File: src/rtl/i2c_master_fsm_if.sv
// Bus bundle between the I2C master sequencer and its user / pad environment.
// Carries the quarter-phase data_clk from the SCL generator, the byte-level
// ena/busy command handshake and the open-drain SDA controls.
interface i2c_master_fsm_if;
  logic       data_clk;
  logic       ena;
  logic [6:0] addr;
  logic       rw;
  logic [7:0] data_wr;
  logic       sda_i;
  logic       sda_o;
  logic       scl_not_ena;
  logic       busy;
  logic [7:0] data_rd;
  logic       ack_error;

  modport master (
    input  data_clk, ena, addr, rw, data_wr, sda_i,
    output sda_o, scl_not_ena, busy, data_rd, ack_error
  );

  modport slave (
    output data_clk, ena, addr, rw, data_wr, sda_i,
    input  sda_o, scl_not_ena, busy, data_rd, ack_error
  );
endinterface

File: src/rtl/i2c_master_fsm.sv
// I2C master byte/transaction sequencer. Advances one SDA bit per data_clk
// period: data bits change on data_clk rise (SCL low), start/stop conditions
// are produced on data_clk fall (SCL high). Handles address/RW, write, read,
// ACK/NACK, repeated start and stop under an ena/busy command handshake.
module i2c_master_fsm (
  input  logic               clk,
  input  logic               rst,
  i2c_master_fsm_if.master   bus
);

  typedef enum logic [3:0] {
    READY, START, COMMAND, SLV_ACK1, WR, RD, SLV_ACK2, MSTR_ACK, STOP
  } state_t;

  state_t     state_q, state_d;
  logic       prev_q;
  logic [2:0] bit_cnt_q, bit_cnt_d;
  logic [7:0] addr_rw_q, addr_rw_d;
  logic [7:0] data_tx_q, data_tx_d;
  logic [7:0] rx_q, rx_d;
  logic [7:0] data_rd_q, data_rd_d;
  logic       busy_q, busy_d;
  logic       ack_error_q, ack_error_d;
  logic       sda_q, sda_d;
  logic       scl_not_ena_q, scl_not_ena_d;

  logic       rise_edge;
  logic       fall_edge;
  logic [7:0] cmd_addr_rw;

  assign rise_edge   = bus.data_clk & ~prev_q;
  assign fall_edge   = ~bus.data_clk & prev_q;
  assign cmd_addr_rw = {bus.addr, bus.rw};

  // Next-state and register updates, applied only on detected data_clk edges
  always_comb begin
    state_d       = state_q;
    bit_cnt_d     = bit_cnt_q;
    addr_rw_d     = addr_rw_q;
    data_tx_d     = data_tx_q;
    rx_d          = rx_q;
    data_rd_d     = data_rd_q;
    busy_d        = busy_q;
    ack_error_d   = ack_error_q;
    sda_d         = sda_q;
    scl_not_ena_d = scl_not_ena_q;

    if (rise_edge) begin
      case (state_q)
        READY: begin
          if (bus.ena) begin
            addr_rw_d   = cmd_addr_rw;
            data_tx_d   = bus.data_wr;
            busy_d      = 1'b1;
            ack_error_d = 1'b0;
            state_d     = START;
          end else begin
            busy_d = 1'b0;
            sda_d  = 1'b1;
          end
        end
        START: begin
          sda_d     = addr_rw_q[7];
          bit_cnt_d = 3'd7;
          state_d   = COMMAND;
        end
        COMMAND: begin
          if (bit_cnt_q == 3'd0) begin
            sda_d     = 1'b1;
            bit_cnt_d = 3'd7;
            state_d   = SLV_ACK1;
          end else begin
            bit_cnt_d = bit_cnt_q - 3'd1;
            sda_d     = addr_rw_q[bit_cnt_q - 3'd1];
          end
        end
        SLV_ACK1: begin
          if (!addr_rw_q[0]) begin
            sda_d   = data_tx_q[7];
            state_d = WR;
          end else begin
            sda_d   = 1'b1;
            state_d = RD;
          end
        end
        WR: begin
          busy_d = 1'b1;
          if (bit_cnt_q == 3'd0) begin
            sda_d     = 1'b1;
            bit_cnt_d = 3'd7;
            state_d   = SLV_ACK2;
          end else begin
            bit_cnt_d = bit_cnt_q - 3'd1;
            sda_d     = data_tx_q[bit_cnt_q - 3'd1];
          end
        end
        RD: begin
          busy_d = 1'b1;
          if (bit_cnt_q == 3'd0) begin
            data_rd_d = rx_q;
            bit_cnt_d = 3'd7;
            state_d   = MSTR_ACK;
            // ACK only if the user is continuing the same read
            sda_d     = (bus.ena && (cmd_addr_rw == addr_rw_q)) ? 1'b0 : 1'b1;
          end else begin
            bit_cnt_d = bit_cnt_q - 3'd1;
          end
        end
        SLV_ACK2, MSTR_ACK: begin
          if (bus.ena) begin
            busy_d    = 1'b0;
            addr_rw_d = cmd_addr_rw;
            data_tx_d = bus.data_wr;
            if (cmd_addr_rw == addr_rw_q) begin
              if (!bus.rw) begin
                sda_d   = bus.data_wr[7];
                state_d = WR;
              end else begin
                sda_d   = 1'b1;
                state_d = RD;
              end
            end else begin
              // Release SDA now so START can pull it low while SCL is high
              sda_d   = 1'b1;
              state_d = START;
            end
          end else begin
            sda_d   = 1'b0;
            state_d = STOP;
          end
        end
        STOP: begin
          busy_d  = 1'b0;
          state_d = READY;
        end
        default: begin
          state_d = READY;
        end
      endcase
    end else if (fall_edge) begin
      case (state_q)
        START: begin
          sda_d         = 1'b0;
          scl_not_ena_d = 1'b0;
        end
        SLV_ACK1, SLV_ACK2: begin
          if (bus.sda_i) begin
            ack_error_d = 1'b1;
          end
        end
        RD: begin
          rx_d[bit_cnt_q] = bus.sda_i;
        end
        STOP: begin
          sda_d         = 1'b1;
          scl_not_ena_d = 1'b1;
        end
        default: begin
        end
      endcase
    end
  end

  // State register with synchronous reset taking priority over edge actions
  always_ff @(posedge clk) begin
    if (rst) begin
      state_q       <= READY;
      prev_q        <= 1'b0;
      bit_cnt_q     <= 3'd7;
      addr_rw_q     <= 8'd0;
      data_tx_q     <= 8'd0;
      rx_q          <= 8'd0;
      data_rd_q     <= 8'd0;
      busy_q        <= 1'b0;
      ack_error_q   <= 1'b0;
      sda_q         <= 1'b1;
      scl_not_ena_q <= 1'b1;
    end else begin
      state_q       <= state_d;
      prev_q        <= bus.data_clk;
      bit_cnt_q     <= bit_cnt_d;
      addr_rw_q     <= addr_rw_d;
      data_tx_q     <= data_tx_d;
      rx_q          <= rx_d;
      data_rd_q     <= data_rd_d;
      busy_q        <= busy_d;
      ack_error_q   <= ack_error_d;
      sda_q         <= sda_d;
      scl_not_ena_q <= scl_not_ena_d;
    end
  end

  assign bus.sda_o       = sda_q;
  assign bus.scl_not_ena = scl_not_ena_q;
  assign bus.busy        = busy_q;
  assign bus.data_rd     = data_rd_q;
  assign bus.ack_error   = ack_error_q;

endmodule

File: src/flat_wrapper.sv
// flat-port wrapper written by rule: the top's interface ports become plain ports
module i2c_master_fsm_flat 
  (clk, rst, bus_data_clk, bus_ena, bus_addr, bus_rw, bus_data_wr, bus_sda_i, bus_sda_o, bus_scl_not_ena, bus_busy, bus_data_rd, bus_ack_error);
  i2c_master_fsm_if bus_i ();
  input  logic clk;
  input  logic rst;
  input wire logic [$bits(bus_i.data_clk)-1:0] bus_data_clk;
  input wire logic [$bits(bus_i.ena)-1:0] bus_ena;
  input wire logic [$bits(bus_i.addr)-1:0] bus_addr;
  input wire logic [$bits(bus_i.rw)-1:0] bus_rw;
  input wire logic [$bits(bus_i.data_wr)-1:0] bus_data_wr;
  input wire logic [$bits(bus_i.sda_i)-1:0] bus_sda_i;
  output wire logic [$bits(bus_i.sda_o)-1:0] bus_sda_o;
  output wire logic [$bits(bus_i.scl_not_ena)-1:0] bus_scl_not_ena;
  output wire logic [$bits(bus_i.busy)-1:0] bus_busy;
  output wire logic [$bits(bus_i.data_rd)-1:0] bus_data_rd;
  output wire logic [$bits(bus_i.ack_error)-1:0] bus_ack_error;
  assign bus_i.data_clk = bus_data_clk;
  assign bus_i.ena = bus_ena;
  assign bus_i.addr = bus_addr;
  assign bus_i.rw = bus_rw;
  assign bus_i.data_wr = bus_data_wr;
  assign bus_i.sda_i = bus_sda_i;
  assign bus_sda_o = bus_i.sda_o;
  assign bus_scl_not_ena = bus_i.scl_not_ena;
  assign bus_busy = bus_i.busy;
  assign bus_data_rd = bus_i.data_rd;
  assign bus_ack_error = bus_i.ack_error;
  i2c_master_fsm u_core (.clk(clk), .rst(rst), .bus(bus_i));
endmodule
File: config.mk
export PLATFORM = ihp-sg13g2
export DESIGN_NAME = i2c_master_fsm_flat
export DESIGN_NICKNAME = d
export VERILOG_FILES = /design/src/rtl/i2c_master_fsm_if.sv /design/src/rtl/i2c_master_fsm.sv /design/src/flat_wrapper.sv
export SDC_FILE = /design/constraint.sdc
export NUM_CORES = 1
export LEC_CHECK = 0
export CORE_MARGIN = 20
export CORE_UTILIZATION = 62
export CTS_CLUSTER_DIAMETER = 80
export DETAILED_ROUTE_END_ITERATION = 16
export DONT_BUFFER_PORTS = 1
export GPL_ROUTABILITY_DRIVEN = 1
export PLACE_DENSITY = 0.81
export SYNTH_ARGS = -nofsm -noshare
export SYNTH_HDL_FRONTEND = slang
export SYNTH_SLANG_ARGS = --single-unit
File: constraint.sdc
create_clock -name clk -period 1.66 [get_ports clk]
set_input_delay 0.332 -clock clk [delete_from_list [all_inputs] [get_ports clk]]
set_output_delay 0.332 -clock clk [all_outputs]
set_load 0.01 [all_outputs]
== Word-level counts from Yosys, hierarchy flattened ==
Index checks and enable logic that the tools add are counted.
Widths: inputs -> output; s select.
Word-level totals
  output and inout port bits: 12
  input bits: 21
  bits in registers: 44
  word-level logic and storage cells: 103
Operators by class
  reductions and logical operators: 25
  bitwise operators: 5
  order comparisons: 3
  add/sub/neg operators: 1
  multiplexer cells: 39
  equality and inequality tests: 19
Operators with widths (count)
  $pmux 4 s7: 1
  $mux 1: 23
  $mux 4: 5
  $eq 4x3->1 const B: 4
  $reduce_and 3->1: 5
  $reduce_and 5->1: 3
  $reduce_bool 2->1: 5
  $bwmux 8: 1
  $eq 4x2->1 const B: 2
  $eq 8x8->1: 1
  $lt 3x4->1 const B: 2
  $ne 2x2->1 const B: 4
  $ne 8x8->1 const B: 1
  $pmux 1 s7: 1
  $bmux 1 s3: 2
  $mux 3: 2
  $ne 2x1->1 const B: 3
  $ne 3x3->1 const B: 2
  $pmux 3 s2: 1
  $reduce_or 2->1: 3
  $reduce_or 3->1: 2
  $eq 4x1->1 const B: 1
  $eq 4x4->1 const B: 1
  $logic_not 4->1: 1
  other kinds (12): 16

== Longest topological paths before layout ==
Gate-level depths: netlist of the first run.
  depth after elaboration: 6
  mapped depth: 8
  depth with buffers taken out: 6

== Worst setup path before layout of the first run ==
No wires, ideal clock.
  kind: input to register
  start: input port bus_ena
  end: register u_core.state_q[2]
  library setup time: 0.124 ns
  arrival time: 1.049 ns
  buffers on the path: 0
  setup slack: 0.487 ns
  required time: 1.536 ns
  stages on the path: 6
  cells stage by stage: nor2b_1 nor4_1 a221oi_1 o21ai_1 or4_1 a21oi_2
Between the ends
  cells in the longest elaborated chain, start to end: 2
  elaborated cells on any way between the ends: 4
  classes of those cells: eq/ne: 1; mux: 2; reduce/logical: 1
RTL lines
  start, declared: RTL line flat_wrapper.sv:8  | input wire logic [$bits(bus_i.ena)-1:0] bus_ena;
  $mux 4 / $ne 2x2->1 (equally long branches)
  $pmux 4 s7 / $reduce_and 5->1 (equally long branches)
  end signal, assigned: RTL line i2c_master_fsm.sv:179  | state_q <= state_d;
  end, declared: RTL line i2c_master_fsm.sv:15  | state_t state_q, state_d;
Parallel ways exist; a longest one is shown, timed or not.
A chain may end at the register's enable or synchronous reset.

== Worst setup path after layout of the first run ==
  start: register u_core.state_q[3]
  end: register u_core.state_q[3]
Between the ends
  cells in the longest elaborated chain, start to end: 3
  elaborated cells on any way between the ends: 15
  classes of those cells: eq/ne: 11; mux: 1; reduce/logical: 3
RTL lines
  $eq 4x3->1, or another cell as far along: RTL line i2c_master_fsm.sv:49  | case (state_q)
  $reduce_or 2->1, or another cell as far along: RTL line i2c_master_fsm.sv:49
  $pmux 4 s7 / $reduce_and 5->1 (equally long branches)
Parallel ways exist; a longest one is shown, timed or not.

==> impl_metrics.json, run 1 <==
{
  "syn_area_um2": 4650,
  "routabilityCongestion": 0.489,
  "slowest_stage": "dfrbpq_1",
  "timing.final.hold_violations": 0,
  "vias_per_cell": 5.92,
  "htreeDepth": 3,
  "setup_tns_ns": 0,
  "synth_warnings": 1,
  "critPathKind": "flip-flop to flip-flop",
  "maxCapViolCount": 0,
  "hpwl_um": 6300,
  "tightestPinTransition_ns": 0.342,
  "ys_types": 35,
  "routed.top_layer": "Metal5",
  "die_w_um": 127,
  "final_util_pct": 70.5,
  "clock_latency_ns": 0.23,
  "period_needed_ns": 1.43,
  "root_buffer": "buf_4",
  "avgSynthCellArea_um2": 15.0,
  "synthTopCellsByArea": "dfrbpq_1, nand2_1, a21oi_1",
  "drt-initial-drc-count": 119,
  "io_pins": 33,
  "synth-seq-cells": 44,
  "crit_path_end_kind": "flip-flop",
  "nFillCells": 347,
  "critPathRequiredTime_ns": 1.76,
  "synthCells": 310,
  "synth_ff_type": "dfrbpq_1",
  "cts_tree": "built",
  "clock_path_buffers": 2,
  "ys_seq_area_share_pct": 46.3,
  "critPathArrivalTime_ns": 1.53,
  "final_antenna_net_count": 0,
  "finalSetupViolCount": 0,
  "clk_pin_slew_ns": 0.05,
  "wl_metal3_um": 3570,
  "fmax_mhz": 700,
  "finalCritPeriodShare_pct": 86.0,
  "grt-ovfl-total": 0,
  "grt_pass1_wl_um": 13100,
  "diodes": 0,
  "grt_max_degree": 41,
  "drive_gt1_share_pct": 4.89,
  "status": "completed",
  "crit_chain": "buf_1, nor2_1, and2_1, a221oi_1, o21ai_1, or4_1, a21oi_1",
  "grt_usage_pct": 7.15,
  "drv_fanout": 0,
  "grt_antenna_before_repair": 0,
  "area_growth_pct": 8.89,
  "final_common_cell": "nand2_1",
  "taps": 0,
  "dieArea_um2": 16000,
  "rows": 22,
  "synthDominantCellAreaShare_pct": 46.3,
  "ctsResizeCount": 0,
  "drc": 0,
  "slew_headroom_pct": 86.4,
  "final_cell_mix": "nand2_1, a21oi_1, dfrbpq_1, tiehi, buf_1",
  "synth_top_area_cell": "dfrbpq_1",
  "cpPeakStageDelay_ns": 0.22,
  "dr.pass1.iters": 4,
  "metal2_length_um": 4200,
  "start_util_pct": 64.7,
  "numCtsBuffers": 9,
  "coreArea_um2": 7190,
  "grt_pass1_vias": 2199,
  "hold_class": "input port to flip-flop",
  "postCtsSetupRepairBufs": 0,
  "cts_num_sinks": 44,
  "cts_hold_buf": 0,
  "worstPathMaxFanout": 6,
  "fin_skew_ns": 0.00573,
  "io_buffers": 0,
  "leakage_nw": 151,
  "vias": 2177,
  "routed-wl-metal4_um": 251,
  "ir_drop_uv": 3110,
  "rsz0062_at_grt": "no",
  "wl_um": 8040,
  "powerDensity_nw_per_um2": 414,
  "startpoint_type": "flip-flop",
  "nNetsFinal": 387,
  "die_h_um": 127,
  "drv_slew": 0,
  "avgRoutedWirePerCell_um": 21.8
}
[metal layers]
| metal | track usage, % | vias to the layer above |
|---|---|---|
| Metal5 | 0 | - |
| Metal4 | 0 | 2 |
| Metal3 | 11.3 | 48 |
| Metal2 | 18.2 | 961 |
| Metal1 | - | 1166 |
[where the power goes]
part	switching [mW]	internal, mW	total, mW
Clock	0.233	0.206	0.439
Sequential	0.0233	1.46	1.49
Combinational	0.105	0.0661	0.172
Total	0.362	1.74	2.10
[Yosys cell counts (3+ instances only)]
library cell,instances
a21oi_1,48
a22oi_1,4
and2_1,4
buf_1,12
buf_8,3
dfrbpq_1,44
inv_1,7
mux2_1,4
nand2_1,73
nand2b_1,9
nand3_1,12
nand4_1,5
nor2_1,13
nor2b_1,8
nor3_1,4
nor3_2,3
nor4_1,5
o21ai_1,19
or4_1,4
xor2_1,8
[path summary, 6_finish.rpt]
check / start / endpoint / slack (ns) / cells after the start
worst min register to register: u_core.rx_q[5] / u_core.bus.data_rd[5] / 0.30 / 2
worst min-delay path: rst / u_core.state_q[2] / 0.15 / 1
worst max register to register: u_core.state_q[3] / u_core.state_q[3] / 0.23 / 7
worst max-delay path: u_core.state_q[3] / u_core.state_q[3] / 0.23 / 7
[flip-flops by register name, indices dropped and copies added, names as in the netlist]
name	flops
u_core.rx_q	8
u_core.addr_rw_q	8
u_core.bus.data_rd	8
u_core.prev_q	1
u_core.bus.sda_o	1
u_core.bus.busy	1
u_core.bus.ack_error	1
u_core.bus.scl_not_ena	1
u_core.state_q	4
u_core.data_tx_q	8
u_core.bit_cnt_q	3
[cells by family (layout without fill, tap and decap cells)]
kind of cell | Yosys count | count (layout) | share of synthesized area [%]
buffers and inverters | 26 | 41 | 5.23
multiplexers | 5 | 5 | 2.38
AND/OR/NAND/NOR | 150 | 150 | 27.9
AO/OA/AOI/OAI | 75 | 75 | 15.2
other | 1 | 44 | 0.156
XOR/XNOR | 9 | 9 | 2.81
flip-flops | 44 | 44 | 46.3
[critical path: cells and delay by family, from the launching register on]
kind,cells,cell delay (ns)
AOI/OAI and AO/OA,3,0.46
buffers and inverters,1,0.14
DFF,1,0.22
and+or+nand+nor,3,0.47
[through the flow]
stage	area [um^2]	instances	worst slack (ns)	power (mW)	hold WS [ns]
after global placement	4910	355	0.273	1.67	0.281
after global routing	5070	368	0.131	2.17	0.140
after CTS	5070	368	0.257	2.11	0.156
after detailed placement	4910	355	0.272	1.67	0.287
final	5070	368	0.232	2.10	0.153
after floorplan	4960	353	0.487	1.65	0.275
[area by class of cell]
| cell class | instances | area [um^2] | area share (%) |
|---|---|---|---|
| Tie cell | 44 | 319 | 6.30 |
| Sequential cell | 44 | 2160 | 42.6 |
| Clock inverter | 4 | 21.8 | 0.430 |
| Multi-Input combinational cell | 239 | 2250 | 44.3 |
| Inverter | 7 | 38.1 | 0.752 |
| Clock buffer | 9 | 131 | 2.58 |
| Timing Repair Buffer | 21 | 154 | 3.04 |
(Power assumes the default switching activity.)
==> run 2, diff against run 1 <==
--- a/config.mk
+++ b/config.mk
@@ -12,6 +12,7 @@
 export DONT_BUFFER_PORTS = 1
 export GPL_ROUTABILITY_DRIVEN = 1
 export PLACE_DENSITY = 0.81
+export SETUP_SLACK_MARGIN = 0.5
 export SYNTH_ARGS = -nofsm -noshare
 export SYNTH_HDL_FRONTEND = slang
 export SYNTH_SLANG_ARGS = --single-unit
==> run 2 against run 1 <==
Against the previous run:
- total power increased by 5.3%
- final area increased by 16%
- flip-flop and latch count unchanged
- combinational power increased by 63%
- non-clock buffer count increased by 45
- worst setup slack improved by 0.16 ns
- clock skew increased by 0.0019 ns
- global-route usage increased by 0.80 points
- sequential share of layout area decreased by 5.8 points
- largest cell class unchanged
==> impl_metrics.json, run 2 (synthesized netlist as in run 1, its figures left out) <==
{
  "status": "completed",
  "period_needed_ns": 1.27,
  "crit_path_end_kind": "flip-flop",
  "coreArea_um2": 7190,
  "clock_latency_ns": 0.22,
  "combPwrFrac_pct": 12.7,
  "hold_class": "input port to flip-flop",
  "critPathKind": "flip-flop to flip-flop",
  "finalSetupViolCount": 0,
  "fmax_mhz": 789,
  "grt-ovfl-total": 0,
  "avgRoutedWirePerCell_um": 23.4,
  "hpwl_um": 6330,
  "final_common_cell": "nand2_1",
  "area_growth_pct": 26.8,
  "p_sw_mw": 0.399,
  "grt_pass1_wl_um": 14600,
  "die_w_um": 127,
  "vias": 2506,
  "clock_path_buffers": 2,
  "nFillCells": 266,
  "tightestPinTransition_ns": 0.295,
  "critPathArrivalTime_ns": 1.37,
  "slew_headroom_pct": 88.2,
  "final_util_pct": 82.1,
  "final_antenna_net_count": 0,
  "fin_total_pwr_mw": 2.21,
  "dr.pass1.iters": 4,
  "setup_tns_ns": 0,
  "cts_tree": "built",
  "grt_antenna_before_repair": 0,
  "vias_per_cell": 6.07,
  "maxCapViolCount": 0,
  "startpoint_type": "flip-flop",
  "drive_gt1_share_pct": 25.4,
  "wl_um": 9650,
  "rows": 22,
  "grt_max_degree": 41,
  "cpMostUsedCell": "buf_2",
  "numCtsBuffers": 9,
  "p_int_mw": 1.81,
  "design_area_um2": 5900,
  "placed_area_um2": 4930,
  "grt_pass1_vias": 2361,
  "io_pins": 33,
  "drv_fanout": 0,
  "final_cell_mix": "nand2_1, tiehi, buf_1, dfrbpq_1, a21oi_1",
  "dieArea_um2": 16000,
  "root_buffer": "buf_4",
  "cts_num_sinks": 44,
  "io_buffers": 0,
  "crit_chain": "buf_2, nor3_2, nand2b_1, and3_2, buf_2, buf_8, nand2_2, a21oi_2",
  "nNetsFinal": 432,
  "rsz0062_at_grt": "yes",
  "switching_share_pct": 18.1,
  "clk_pin_slew_ns": 0.05,
  "cts_hold_buf": 0,
  "powerDensity_nw_per_um2": 375,
  "ir_drop_uv": 4710,
  "fin_skew_ns": 0.00761,
  "die_h_um": 127,
  "drt-initial-drc-count": 213,
  "leakage_nw": 122,
  "drc": 0,
  "grt_usage_pct": 7.95,
  "power_frac_seq_pct": 67.4,
  "timing.final.hold_violations": 0,
  "taps": 0,
  "cpPeakStageDelay_ns": 0.22,
  "htreeDepth": 3,
  "critPathRequiredTime_ns": 1.77,
  "start_util_pct": 64.7,
  "diodes": 0,
  "finalCritPeriodShare_pct": 76.3,
  "drv_slew": 0,
  "routabilityCongestion": 0.482,
  "pwr-share-clk_pct": 19.9,
  "worstPathMaxFanout": 5,
  "slowest_stage": "dfrbpq_2"
}
-- run 2: changes by cell type in the layout (fill, tap and decap cells not counted), sizes merged --
| cell | delta |
|---|---|
| buf | +45 |
-- run 2: power by group through the flow --
stage / clock (mW) / combinational, mW / sequential, mW
2_1_floorplan: 0 / 0.154 / 1.50
3_3_place_gp: 0 / 0.168 / 1.50
3_5_place_dp: 0 / 0.171 / 1.51
4_1_cts: 0.454 / 0.215 / 1.49
5_1_grt: 0.484 / 0.304 / 1.49
6_report: 0.439 / 0.280 / 1.49
-- run 2: worst paths after layout --
kind	slack [ns]	end	depth (start not counted)	start
min reg2reg	0.30	u_core.data_tx_q[0]	2	u_core.data_tx_q[0]
max	0.39	u_core.addr_rw_q[2]	8	u_core.state_q[2]
min	0.15	u_core.state_q[2]	1	rst
max reg2reg	0.39	u_core.addr_rw_q[2]	8	u_core.state_q[2]
-- run 2: through the flow --
step	setup WS, ns	hold slack [ns]	instances
finish	0.393	0.153	413
global route	0.288	0.158	413
CTS	0.462	0.165	398
detailed placement	0.196	0.285	354
global placement	0.216	0.280	354
floorplan	0.508	0.275	353
-- run 2: layout make-up --
type                            count  area, um^2  share of cell area [%]
Timing Repair Buffer               66         740                    12.6
Clock buffer                        9         131                    2.22
Multi-Input combinational cell    239        2480                    42.0
Inverter                            7        39.9                   0.677
Sequential cell                    44        2170                    36.8
Tie cell                           44         319                    5.42
Clock inverter                      4        21.8                   0.369
-- run 2: timing repair --
action | in CTS | in global routing
hold endpoints to repair | 0 | 0
gates resized for setup | 34 | 64
setup endpoints to repair | 40 | 39
setup buffers | 31 | 15
pin swaps | 10 | 27
-- run 2: per-layer routing --
| metal | track usage (%) | wire [um] | vias up |
|---|---|---|---|
| Metal5 | 0 | 0 | - |
| Metal2 | 20.6 | 4900 | 1121 |
| Metal1 | - | - | 1260 |
| Metal4 | 0.596 | 806 | 0 |
| Metal3 | 11.8 | 3940 | 125 |
-- run 2: critical path: cells and delay by family, from the launching register on --
kind	cells	cell delay, ns
AND/OR/NAND/NOR	4	0.58
AO/OA/AOI/OAI	1	0.06
buffers and inverters	3	0.27
flip-flops	1	0.22
